`src/rtl/keypad_scan_debounce.sv`:
```
// Row-scanning 4x4 active-low keypad reader. Columns are synchronised, sampled once
// per row dwell, reduced to one prioritised key per frame, and debounced frame by frame.
module keypad_scan_debounce #(
   parameter int unsigned SCAN_DIV     = 50000,
   parameter int unsigned DEBOUNCE_CNT = 4
) (
   input  logic       clock,
   input  logic       reset,
   input  logic [3:0] keyCol,
   output logic [3:0] keyRow,
   output logic [3:0] key_code,
   output logic       key_valid,
   output logic       key_held
);

   localparam int unsigned DwW  = (SCAN_DIV > 2) ? $clog2(SCAN_DIV) : 1;
   localparam int unsigned CntW = $clog2(DEBOUNCE_CNT + 1);

   localparam logic [DwW-1:0]  DwLast = DwW'(SCAN_DIV - 1);
   localparam logic [CntW-1:0] CntMax = CntW'(DEBOUNCE_CNT);
   localparam logic [CntW-1:0] CntOne = CntW'(1);

   localparam logic [1:0] StIdle     = 2'd0;
   localparam logic [1:0] StPressChk = 2'd1;
   localparam logic [1:0] StHeld     = 2'd2;
   localparam logic [1:0] StRelChk   = 2'd3;

   logic [3:0]      col_meta_q, col_meta_d;
   logic [3:0]      col_sync_q, col_sync_d;
   logic [DwW-1:0]  dwell_q, dwell_d;
   logic [1:0]      row_q, row_d;
   logic            acc_found_q, acc_found_d;
   logic [3:0]      acc_code_q, acc_code_d;
   logic [1:0]      state_q, state_d;
   logic [CntW-1:0] cnt_q, cnt_d;
   logic [3:0]      cand_q, cand_d;
   logic [3:0]      key_code_q, key_code_d;
   logic            key_valid_q, key_valid_d;

   logic            dwell_end;
   logic            frame_end;
   logic [3:0]      col_low;
   logic            col_any;
   logic [1:0]      col_idx;
   logic            frm_found;
   logic [3:0]      frm_code;
   logic [CntW-1:0] cnt_inc;

   // Two-flop synchroniser on the asynchronous column returns.
   always_comb begin
      col_meta_d = keyCol;
      col_sync_d = col_meta_q;
   end

   // Row dwell counter and row rotation; the last dwell cycle is the sample point.
   always_comb begin
      dwell_end = (dwell_q == DwLast);
      frame_end = dwell_end && (row_q == 2'd3);
      dwell_d   = dwell_end ? '0 : dwell_q + 1'b1;
      row_d     = dwell_end ? row_q + 2'd1 : row_q;
   end

   // Row drive decode: exactly one row pulled low.
   always_comb begin
      case (row_q)
         2'd0:    keyRow = 4'b1110;
         2'd1:    keyRow = 4'b1101;
         2'd2:    keyRow = 4'b1011;
         default: keyRow = 4'b0111;
      endcase
   end

   // Lowest-numbered low column wins within a row.
   always_comb begin
      col_low = ~col_sync_q;
      col_any = |col_low;
      col_idx = 2'd0;
      for (int i = 3; i >= 0; i--) begin
         if (col_low[i]) col_idx = 2'(i);
      end
   end

   // Frame accumulator keeps the first key found; rows are visited in ascending order,
   // so the first hit is already the lowest row.
   always_comb begin
      acc_found_d = acc_found_q;
      acc_code_d  = acc_code_q;
      frm_found   = acc_found_q | col_any;
      frm_code    = acc_found_q ? acc_code_q : {row_q, col_idx};
      if (dwell_end) begin
         if (frame_end) begin
            acc_found_d = 1'b0;
            acc_code_d  = 4'd0;
         end else if (!acc_found_q && col_any) begin
            acc_found_d = 1'b1;
            acc_code_d  = {row_q, col_idx};
         end
      end
   end

   // Debounce FSM, advanced only at frame end.
   always_comb begin
      state_d     = state_q;
      cnt_d       = cnt_q;
      cand_d      = cand_q;
      key_code_d  = key_code_q;
      key_valid_d = 1'b0;
      cnt_inc     = (cnt_q == CntMax) ? cnt_q : cnt_q + 1'b1;
      if (frame_end) begin
         case (state_q)
            StIdle: begin
               if (frm_found) begin
                  cand_d = frm_code;
                  if (DEBOUNCE_CNT <= 1) begin
                     state_d     = StHeld;
                     key_code_d  = frm_code;
                     key_valid_d = 1'b1;
                     cnt_d       = '0;
                  end else begin
                     state_d = StPressChk;
                     cnt_d   = CntOne;
                  end
               end
            end
            StPressChk: begin
               if (!frm_found) begin
                  state_d = StIdle;
                  cnt_d   = '0;
               end else if (frm_code == cand_q) begin
                  if (cnt_inc == CntMax) begin
                     state_d     = StHeld;
                     key_code_d  = cand_q;
                     key_valid_d = 1'b1;
                     cnt_d       = '0;
                  end else begin
                     cnt_d = cnt_inc;
                  end
               end else begin
                  cand_d = frm_code;
                  cnt_d  = CntOne;
               end
            end
            StHeld: begin
               if (!frm_found) begin
                  if (DEBOUNCE_CNT <= 1) begin
                     state_d = StIdle;
                     cnt_d   = '0;
                  end else begin
                     state_d = StRelChk;
                     cnt_d   = CntOne;
                  end
               end
            end
            default: begin
               // Any key during release checking cancels the release silently.
               if (frm_found) begin
                  state_d = StHeld;
                  cnt_d   = '0;
               end else if (cnt_inc == CntMax) begin
                  state_d = StIdle;
                  cnt_d   = '0;
               end else begin
                  cnt_d = cnt_inc;
               end
            end
         endcase
      end
   end

   // Output drive.
   always_comb begin
      key_code  = key_code_q;
      key_valid = key_valid_q;
      key_held  = (state_q == StHeld) || (state_q == StRelChk);
   end

   // State registers with asynchronous active-low reset.
   always_ff @(posedge clock or negedge reset) begin
      if (!reset) begin
         col_meta_q  <= 4'hF;
         col_sync_q  <= 4'hF;
         dwell_q     <= '0;
         row_q       <= 2'd0;
         acc_found_q <= 1'b0;
         acc_code_q  <= 4'd0;
         state_q     <= StIdle;
         cnt_q       <= '0;
         cand_q      <= 4'd0;
         key_code_q  <= 4'd0;
         key_valid_q <= 1'b0;
      end else begin
         col_meta_q  <= col_meta_d;
         col_sync_q  <= col_sync_d;
         dwell_q     <= dwell_d;
         row_q       <= row_d;
         acc_found_q <= acc_found_d;
         acc_code_q  <= acc_code_d;
         state_q     <= state_d;
         cnt_q       <= cnt_d;
         cand_q      <= cand_d;
         key_code_q  <= key_code_d;
         key_valid_q <= key_valid_d;
      end
   end

endmodule
```
`config.mk`:
```
export PLATFORM = asap7
export DESIGN_NAME = keypad_scan_debounce
export DESIGN_NICKNAME = d
export VERILOG_FILES = /design/src/rtl/keypad_scan_debounce.sv
export SDC_FILE = /design/constraint.sdc
export NUM_CORES = 1
export LEC_CHECK = 0
export BUFFER_PORTS_ARGS = -buffer_cell BUFx2_ASAP7_75t_R
export CORE_UTILIZATION = 40
export CORNER = TC
export CTS_CLUSTER_DIAMETER = 40
export DETAILED_ROUTE_END_ITERATION = 7
export MAX_ROUTING_LAYER = M5
export PLACE_DENSITY = 0.69
export SLEW_MARGIN = 10
export SYNTH_ARGS = -nofsm -noshare
export SYNTH_HDL_FRONTEND = slang
export SYNTH_SLANG_ARGS = --single-unit
```
`constraint.sdc`:
```
# times in ps, capacitances in fF
create_clock -name clock -period 335 [get_ports clock]
set_clock_uncertainty 20 [all_clocks]
set_input_delay 16.75 -clock clock [delete_from_list [all_inputs] [get_ports clock]]
set_output_delay 16.75 -clock clock [all_outputs]
set_load 3 [all_outputs]
```
======== Word level (Yosys, flattened, before mapping) ========
Index checks and enable logic that the tools add are counted.
storage, ports and cells
  bits in registers ....................... 45
  output and inout port bits .............. 10
  word-level logic and storage cells ...... 83
cells by class
  add/sub/neg operators ................... 3
  eq/ne operators ......................... 16
  mux-type cells .......................... 36
  bitwise logic cells ..................... 2
  reduce and logical (&&, ||, !) cells .... 15
operator list
  kind                                                  count
  2-to-1 mux 4 bit                                      6
  2-to-1 mux 2 bit                                      11
  2-to-1 mux 3 bit                                      7
  adder 16 x 1 -> 16 bit (second input constant)        1
  equality test 16 bit (second input constant)          1
  2-to-1 mux 16 bit                                     1
  one-hot mux 4 bit (3 select lines)                    1
  AND reduction 5 bit                                   2
  one-hot mux 3 bit (3 select lines)                    1
  equality test 2 bit (second input constant)           4
  != test 2 bit (second input constant)                 4
  one-hot mux 4 bit (2 select lines)                    1
  2-to-1 mux 1 bit                                      7
  equality test 3 bit (second input constant)           2
  != test 3 bit (second input constant)                 2
  one-hot mux 2 bit (3 select lines)                    1
  AND reduction 6 bit                                   1
  equality test 2 x 1 -> 1 bit (second input constant)  2
  equality test 4 bit                                   1
  zero test 2 bit                                       2
  NOT 4 bit                                             1
  nonzero test 2 bit                                    2
  nonzero test 4 bit                                    1
  OR reduction 4 bit                                    1
  8 further kinds                                       9

======== Logic depth before layout (Yosys ltp) ========
Gate-level depths: netlist of run 1.
  depth in word-level cells ............... 11
  mapped depth ............................ 8

======== Worst setup path before layout of run 1 ========
No wires, ideal clock.
  path kind ............................... reg-to-reg
  from .................................... register dwell_q[0]
  to ...................................... register dwell_q[15]
  library setup time ...................... 18.6 ps
  data arrival time ....................... 337.0 ps
  path slack .............................. -40.6 ps
  stages on the path, launching flop included .. 7
  path buffers ............................ 0
  cells stage by stage .................... DFFASRHQNx1 OR4x1 OR5x1 OR4x1 OR5x1 XNOR2x1 AND2x4
on the way
  cells in the longest elaborated chain, start to end .. 2
  elaborated cells on any way between the ends .. 3
RTL lines
  element                                                         RTL line  RTL
  start: declaration                                              30        logic [DwW-1:0] dwell_q, dwell_d;
  start signal: assignment                                        194       dwell_q <= dwell_d;
  adder 16 x 1 -> 16 bit or equality test 16 bit (tied branches)  59, 57
  2-to-1 mux 16 bit (*)                                           59        dwell_d = dwell_end ? '0 : dwell_q + 1'b1;
  net dwell_d[15]                                                 30
Mark *: on every way through the listed nets, which the timed path passes. The rest lies on a longest branch.
A chain may end at the register's enable or synchronous reset.

======== Worst setup path after layout of run 1 ========
  from .................................... register dwell_q[1]
  to ...................................... register key_code_q[3], in the netlist key_code[3]
on the way
  cells in the longest elaborated chain, start to end .. 3
RTL lines
  element                        RTL line  RTL
  equality test 16 bit           57        dwell_end = (dwell_q == DwLast);
  logical AND 1 bit              58        frame_end = dwell_end && (row_q == 2'd3);
  AND reduction 5 bit (no line)  n/a
  end signal: assignment         201       key_code_q <= key_code_d;
  end: declaration               37        logic [3:0] key_code_q, key_code_d;
No other way between the ends.

==> results of run 1 <==
area by class of cell:
| type | count | area [um2] |
|---|---|---|
| clock buffers | 5 | 0.365 |
| flip-flops and latches | 45 | 17.1 |
| repair buffers | 70 | 5.54 |
| clock inverters | 3 | 0.262 |
| tie cells | 45 | 1.97 |
| well taps | 68 | 1.98 |
| inverters | 35 | 1.55 |
| multi-input cells | 144 | 15.5 |
| fillers | 461 | 41.0 |
timing repair:
action | in CTS | in global routing
cloned | 0 | 0
hold endpoints to repair | 41 | 0
hold buffers | 25 | 0
setup buffers | 1 | 2
gates resized for setup | 0 | 1
pin swaps | 0 | 1
setup endpoints to repair | 1 | 8
stage by stage:
step                utilization (%)  instance area (um2)  TNS [ps]
floorplan                         -                 36.8     -47.0
global placement               48.7                 41.5         0
detailed placement             48.7                 41.5         0
CTS                            51.7                 44.1         0
global route                   51.9                 44.3     -4.25
finish                         51.9                 44.3         0
flip-flops by register name, summed over array words and instances, names as in the netlist:
name / flops
key_valid: 1
dwell_q: 16
acc_found_q: 1
col_meta_q: 4
state_q: 2
col_sync_q: 4
acc_code_q: 4
cnt_q: 3
cand_q: 4
row_q: 2
key_code: 4
power breakdown:
group | switching [uW] | total, uW | internal (uW)
registers | 0.969 | 97.1 | 96.2
clock network | 56.3 | 76.4 | 20.1
logic | 12.2 | 20.3 | 8.02
total | 69.6 | 194 | 124
worst max-delay path, stage by stage, from the launching register on:
cell and delay (ps):
DFFASRHQNx1 70, OR4x1 48, BUFx3 24, OR5x1 53, OR3x1 45, NOR3x1 26, OA21x2 26
how the worst max path moves through the flow:
stage                     start  slack, ps  cells past startpoint     endpoint
finish               dwell_q[1]          6                      6  key_code[3]
global route         dwell_q[1]         -1                      6  key_code[1]
CTS                  dwell_q[3]        0.3                      6  dwell_q[15]
detailed placement  acc_found_q          7                      8  key_code[0]
global placement     dwell_q[3]          9                      6  dwell_q[15]
floorplan            dwell_q[0]        -22                      6  dwell_q[15]
metal layers:
| metal | vias up | part of all wire, % |
|---|---|---|
| M1 | 952 | - |
| M2 | 1312 | 40 |
| M3 | 86 | 51 |
| M4 | 10 | 7.5 |
| M5 | 0 | 1.5 |
| M6 | 0 | 0 |
| M7 | - | 0 |
logic make-up (layout without fill, tap and decap cells):
logic type / count (synthesis) / in the layout
AND/OR/NAND/NOR: 90 / 90
flip-flops: 45 / 45
buffers and inverters: 44 / 113
AO/OA/AOI/OAI: 39 / 39
XOR/XNOR: 15 / 15
other: 1 / 45
cell usage after synthesis:
| master | number |
|---|---|
| AO21x1 | 11 |
| NOR3x1 | 4 |
| AO32x1 | 1 |
| OA31x2 | 2 |
| AOI21x1 | 3 |
| AND2x2 | 14 |
| OAI21x1 | 4 |
| AOI211x1 | 1 |
| TIEHIx1 | 1 |
| OR5x1 | 4 |
| INVx1 | 35 |
| AND3x1 | 9 |
| OA21x2 | 11 |
| NAND2x1 | 8 |
| OAI22x1 | 2 |
| NOR2x1 | 15 |
| OA211x2 | 1 |
| XOR2x2 | 4 |
| OR2x2 | 6 |
| AND2x4 | 1 |
| XNOR2x1 | 1 |
| OR4x1 | 12 |
| DFFASRHQNx1 | 45 |
| XNOR2x2 | 10 |
| AO31x2 | 1 |
| AND4x1 | 3 |
| OR3x1 | 14 |
| OA22x2 | 2 |
| BUFx2 | 9 |
==> flow_summary.toml, run 1 <==
[status]
status = "finished clean"

[cells_and_area]
fin_cells = 415
layout.nets = 352
layout_common_cells = "45 x DFFASRHQNx1, 45 x TIEHIx1, 45 x BUFx2, 34 x INVx1, 30 x BUFx3"
layout-drive-gt1-share_pct = 37.8
syn2layout_area_growth_pct = 27.1
antenna_cells = 0

[pwr]
vdd_drop_max_mv = 1.41
p_leak_uw = 0.0365
power_uw = 194
power.density_nw_per_um2 = 4380

[clock_tree]
htree_levels = 2
cts.sinks = 45
clockBufferDepth = 2
cts-buffers-inserted = 5
insertion_delay_ps = 58
cts_tree = "built"
path_clk_slew_ps = 46
cts_root_buf = "BUFx2"

[floorplanning]
dieArea_um2 = 128
core_area_um2 = 85.3
io_pins = 16
die-width_um = 11.3
initial_utilization_pct = 40.9
num_rows = 34
fp.dieH_um = 11.3

[routing]
m3WireLength_um = 307
drt-vias-per-instance = 5.69
drt_pass1_iterations = 3
drt_iter0_drc = 39
wl_per_cell_um = 1.45
vias = 2360
m2Wirelength_um = 241
routed_wl_um = 603
ant_nets = 0
drc = 0
dr_wl_m4_um = 45

[critical_path]
r2r_end = "key_code[3]"
arrival_ps = 352
cp-end-kind = "flop"
ff2ff_path_depth = 6
r2r_slack_ps = 6
path_max_fanout = 4
r2r-start = "dwell_q[1]"
worstPathRequired_ps = 358
crit_type = "flop to flop"
cp-start-kind = "flop"

[synth]
ys_seq_area_share_pct = 49.0
synth.yosys.warnings = 1
synthSimpleGateAreaFrac_pct = 24.6
ys_seq_elements = 45
syn_area_per_cell_um2 = 0.149
yosys-top-cells-area = "DFFASRHQNx1 49%, XNOR2x2 4.6%, INVx1 4.4%"
syn_area_um2 = 34.8
synth_comb_area_leader = "simple AND/OR/NAND/NOR gates"
synth_area_leader_cell = "DFFASRHQNx1"
synthXorXnorAreaFrac_pct = 6.95
synth-compound-area-share_pct = 13.1
synth_fa_ha_area_share_pct = 0
synth_top_area_share_pct = 49.0
ys_types = 29
postSynthCellCount = 234

[grt]
use_m4_pct = 1.93
use_m3_pct = 13.2
grt_usage_pct = 8.16
grt_pass1_wl_um = 1010
grt_max_degree = 38
overflow = 0
globalRoutem2Util_pct = 13.9
grt_pass1_vias = 2278
busiest_layer = "M2"

[timing]
timing.hold.ws_ps = 2.15
rsz0062_at_grt = "yes"
period_needed_ps = 329
setup_ws_ps = 6.31
worstMarginPinSlew_ps = 168
setup_viol = 0
max_freq_mhz = 3040
max_slew_margin_pct = 47.7
slew_viol_final = 0
hold_viol = 0
fin_crit_sh_pct = 98.1

[placed_design]
gp_congestion = 0.601
post-place-ws_ps = 6.89
io_buffers = 15
place_inst = 379
dpl.hpwl_um = 429

[job]
max-cap-violations = 0

[min_path]
min_path_type = "input port to asynchronous set/reset pin"
Note: power is estimated with default switching activity, not from simulation.
==> inputs of run 2 (changes only) <==
Settings changed: CORE_ASPECT_RATIO set to 0.8, PLACE_DENSITY 0.69 to 0.66.
Clock period 335 ps to 395 ps, I/O delays scaled along.
==> flow_summary.toml, run 2 (synthesis results as in run 1) <==
[critical_path]
cp-start-kind = "flop"
worstPathRequired_ps = 416
ff2ff_path_depth = 6
arrival_ps = 395
path_max_fanout = 4
cp-end-kind = "flop"
crit_type = "flop to flop"

[pwr]
seqPwrFrac_pct = 49.2
power.density_nw_per_um2 = 4030
vdd_drop_max_mv = 1.30
p_leak_uw = 0.0314
internal_power_uw = 113
switchingPower_uw = 54.6
power_frac_clock_pct = 41.5
swShare_pct = 32.6
comb_power_share_pct = 9.4

[routing]
ant_nets = 0
vias = 2252
m3WireLength_um = 263
drc = 0
routed_wl_um = 566
m2Wirelength_um = 254
dr_wl_m4_um = 38
drt_pass1_iterations = 3
wl_per_cell_um = 1.50
drt_iter0_drc = 34
top_layer_used = "M5"
drt-vias-per-instance = 5.96

[timing]
fin_crit_sh_pct = 94.8
setup_tns_ps = 0
worstMarginPinSlew_ps = 170
rsz0062_at_grt = "no"
slew_viol_final = 0
hold_viol = 0
setup_viol = 0
max_freq_mhz = 2670
max_slew_margin_pct = 46.9
period_needed_ps = 374

[clock_tree]
cts_setup_buffers = 0
cts.sinks = 45
cts_tree = "built"
cts_root_buf = "BUFx2"
clockBufferDepth = 2
htree_levels = 2
insertion_delay_ps = 56
cts-buffers-inserted = 5
path_clk_slew_ps = 43
holdBufCountCts = 20
post_cts_resize_count = 0

[cells_and_area]
multiInputGateArea_um2 = 15.5
syn2layout_area_growth_pct = 19.5
seq_area_um2 = 17.1
fill_cells = 441
layout-drive-gt1-share_pct = 31.8
largest-register = "dwell_q"
layout.nets = 323
antenna_cells = 0
largest_reg_flops = 16
finish.utilization_pct = 49.6
layout_common_cells = "45 x DFFASRHQNx1, 45 x TIEHIx1, 40 x BUFx2, 35 x INVx1, 15 x NOR2x1"

[floorplanning]
num_rows = 30
dieArea_um2 = 129
initial_utilization_pct = 41.5
io_pins = 16
die-width_um = 12.4
fp.dieH_um = 10.3
core_area_um2 = 84.0

[grt]
grt_usage_pct = 7.43
grt_max_degree = 35
grt_pass1_vias = 2173
overflow = 0
grt_pass1_wl_um = 967

[placed_design]
io_buffers = 15
dpl.hpwl_um = 415
gp_congestion = 0.591

[min_path]
min_path_type = "input port to flop"
hold_path_depth = 5

[status]
status = "finished clean"

[job]
max-cap-violations = 0
-- run 2: cell types whose count changed in the layout (fill, tap and decap cells not counted), sizes merged --
cell	previous run	this run
INV	38	37
BUF	75	47
-- run 2: critical path, cell delays in order (launching register included) --
cell,delay (ps)
DFFASRHQNx1,76
OR4x1,47
OR5x1,64
OR4x1,55
OR5x1,58
XNOR2x1,17
AND2x4,21
-- run 2: power by group through the flow --
stage          clock (uW)  sequential [uW]  combinational [uW]
2_1_floorplan           0             85.5                8.69
5_1_grt              74.8             82.5                16.9
3_3_place_gp            0             85.6                12.3
4_1_cts              71.4             82.4                15.6
6_report             69.5             82.4                15.7
3_5_place_dp            0             85.6                12.4
-- run 2: worst paths after layout --
| path | startpoint | endpoint | slack (ps) |
|---|---|---|---|
| min in group asynchronous | reset | cnt_q[0] | 11 |
| max in group asynchronous | reset | dwell_q[12] | 248 |
| min reg2reg | col_meta_q[1] | col_sync_q[1] | 24 |
| min | keyCol[1] | col_meta_q[1] | 4 |
| max reg2reg | dwell_q[2] | dwell_q[15] | 21 |
| max | dwell_q[2] | dwell_q[15] | 21 |
-- run 2: area by class of cell --
cell class	count	area share, %
Sequential cell	45	41.0
Clock buffer	6	1.37
Tap cell	60	4.20
Multi-Input combinational cell	144	37.3
Clock inverter	2	0.350
Inverter	35	3.68
Tie cell	45	4.73
Timing Repair Buffer	41	7.39
-- run 2: through the flow --
stage	total power [uW]	worst slack, ps	hold WS, ps	std cells	area [um2]
after floorplan	94.2	19.4	-26.9	278	36.8
after global placement	97.8	35.5	5.16	350	39.5
after detailed placement	98.0	30.7	5.26	350	39.5
after CTS	170	22.1	1.13	378	41.6
after global routing	174	11.1	0.620	378	41.6
final	168	20.5	3.91	378	41.6
-- run 2: per-layer routing --
layer	global-route usage, %	vias up
M2	14.3	1264
M6	-	0
M3	10.6	85
M7	-	-
M5	1.31	0
M4	1.86	8
M1	-	895
==> inputs of run 3 (changes only) <==
Settings changed: GPL_ROUTABILITY_DRIVEN set to 1, PLACE_DENSITY 0.66 to 0.54, SKIP_LAST_GASP set to 1.
==> flow_summary.toml, run 3 (synthesis results as in run 1) <==
[status]
status = "finished clean"

[pwr]
vdd_drop_max_mv = 1.69
comb_power_share_pct = 9.5
swShare_pct = 32.6
internal_power_uw = 113
p_leak_uw = 0.0315
power.density_nw_per_um2 = 4030
switchingPower_uw = 54.7
power_frac_clock_pct = 41.5
seqPwrFrac_pct = 49.1

[critical_path]
cp-end-kind = "flop"
arrival_ps = 383
path_max_fanout = 4
cp-start-kind = "flop"
crit_type = "flop to flop"
worstPathRequired_ps = 418

[grt]
grt_max_degree = 32
grt_pass1_vias = 2110
overflow = 0
grt_pass1_wl_um = 968
grt_usage_pct = 7.54

[floorplanning]
dieArea_um2 = 129
initial_utilization_pct = 41.5
io_pins = 16
num_rows = 30
fp.dieH_um = 10.3
core_area_um2 = 84.0
die-width_um = 12.4

[cells_and_area]
layout-drive-gt1-share_pct = 32.0
largest-register = "dwell_q"
fin_cells = 379
layout_common_cells = "45 x DFFASRHQNx1, 45 x TIEHIx1, 41 x BUFx2, 35 x INVx1, 15 x NOR2x1"
largest_reg_flops = 16
fill_cells = 458
layout.nets = 324
antenna_cells = 0
syn2layout_area_growth_pct = 19.8

[timing]
rsz0062_at_grt = "no"
period_needed_ps = 360
setup_viol = 0
setup_tns_ps = 0
hold_viol = 0
worstMarginPinSlew_ps = 156
fin_crit_sh_pct = 91.0
max_slew_margin_pct = 51.2
slew_viol_final = 0
max_freq_mhz = 2780

[clock_tree]
htree_levels = 2
post_cts_resize_count = 0
cts-buffers-inserted = 5
path_clk_slew_ps = 44
insertion_delay_ps = 57
cts.sinks = 45
cts_root_buf = "BUFx2"
cts_tree = "built"
clockBufferDepth = 2
holdBufCountCts = 20
cts_setup_buffers = 0

[placed_design]
gp_congestion = 0.556
place_inst = 350
io_buffers = 15
dpl.hpwl_um = 422

[routing]
wl_per_cell_um = 1.52
drt_pass1_iterations = 2
routed_wl_um = 576
drt-vias-per-instance = 6.00
drt_iter0_drc = 43
drc = 0
ant_nets = 0
vias = 2275

[min_path]
min_path_type = "input port to flop"

[job]
max-cap-violations = 0
==> run 3: power by group through the flow <==
stage	Clock, uW	Sequential (uW)	Combinational (uW)
6_report	69.6	82.4	15.9
5_1_grt	74.7	82.5	17.1
4_1_cts	71.1	82.4	15.6
3_5_place_dp	0	85.6	12.4
3_3_place_gp	0	85.6	12.4
2_1_floorplan	0	85.5	8.69
==> run 3: final timing paths <==
kind	from	to	cells past startpoint	slack, ps
hold / removal	keyCol[2]	col_meta_q[2]	5	2
hold reg to reg	col_meta_q[3]	col_sync_q[3]	1	24
setup reg to reg	dwell_q[1]	dwell_q[15]	6	35
max in group asynchronous	reset	cand_q[3]	5	247
min in group asynchronous	reset	cand_q[1]	4	7
setup / recovery	dwell_q[1]	dwell_q[15]	6	35
==> run 3: worst max-delay path, cell delays in order, from the launching register on <==
cell and delay, ps:
DFFASRHQNx1 80, OR4x1 46, OR5x1 53, OR4x1 52, OR5x1 59, XNOR2x1 17, AND2x4 20
==> run 3: layout make-up <==
class | count | area (um2) | share of cell area [%]
flip-flops and latches | 45 | 17.1 | 40.9
inverters | 35 | 1.53 | 3.67
clock inverters | 2 | 0.146 | 0.350
repair buffers | 42 | 3.15 | 7.55
well taps | 60 | 1.75 | 4.19
clock buffers | 6 | 0.569 | 1.36
tie cells | 45 | 1.97 | 4.72
multi-input cells | 144 | 15.5 | 37.3
==> run 3: per-layer routing <==
metal / vias up / wire [um] / track usage [%]
M7: - / 0 / -
M6: 0 / 0 / -
M5: 0 / 8 / 1.25
M4: 9 / 35 / 1.77
M3: 73 / 265 / 10.6
M2: 1297 / 266 / 14.9
M1: 896 / - / -
==> run 3: per-stage QoR <==
| stage | worst slack (ps) | cell area (um2) | util, % | hold slack (ps) | power (uW) |
|---|---|---|---|---|---|
| finish | 35.4 | 41.7 | 49.7 | 2.07 | 168 |
| global route | 28.1 | 41.7 | 49.7 | 0.538 | 174 |
| CTS | 35.4 | 41.6 | 49.6 | 1.20 | 169 |
| detailed placement | 39.4 | 39.5 | 47.0 | 5.25 | 98.0 |
| global placement | 44.5 | 39.5 | 47.0 | 5.16 | 98.0 |
| floorplan | 19.4 | 36.8 | - | -26.9 | 94.2 |
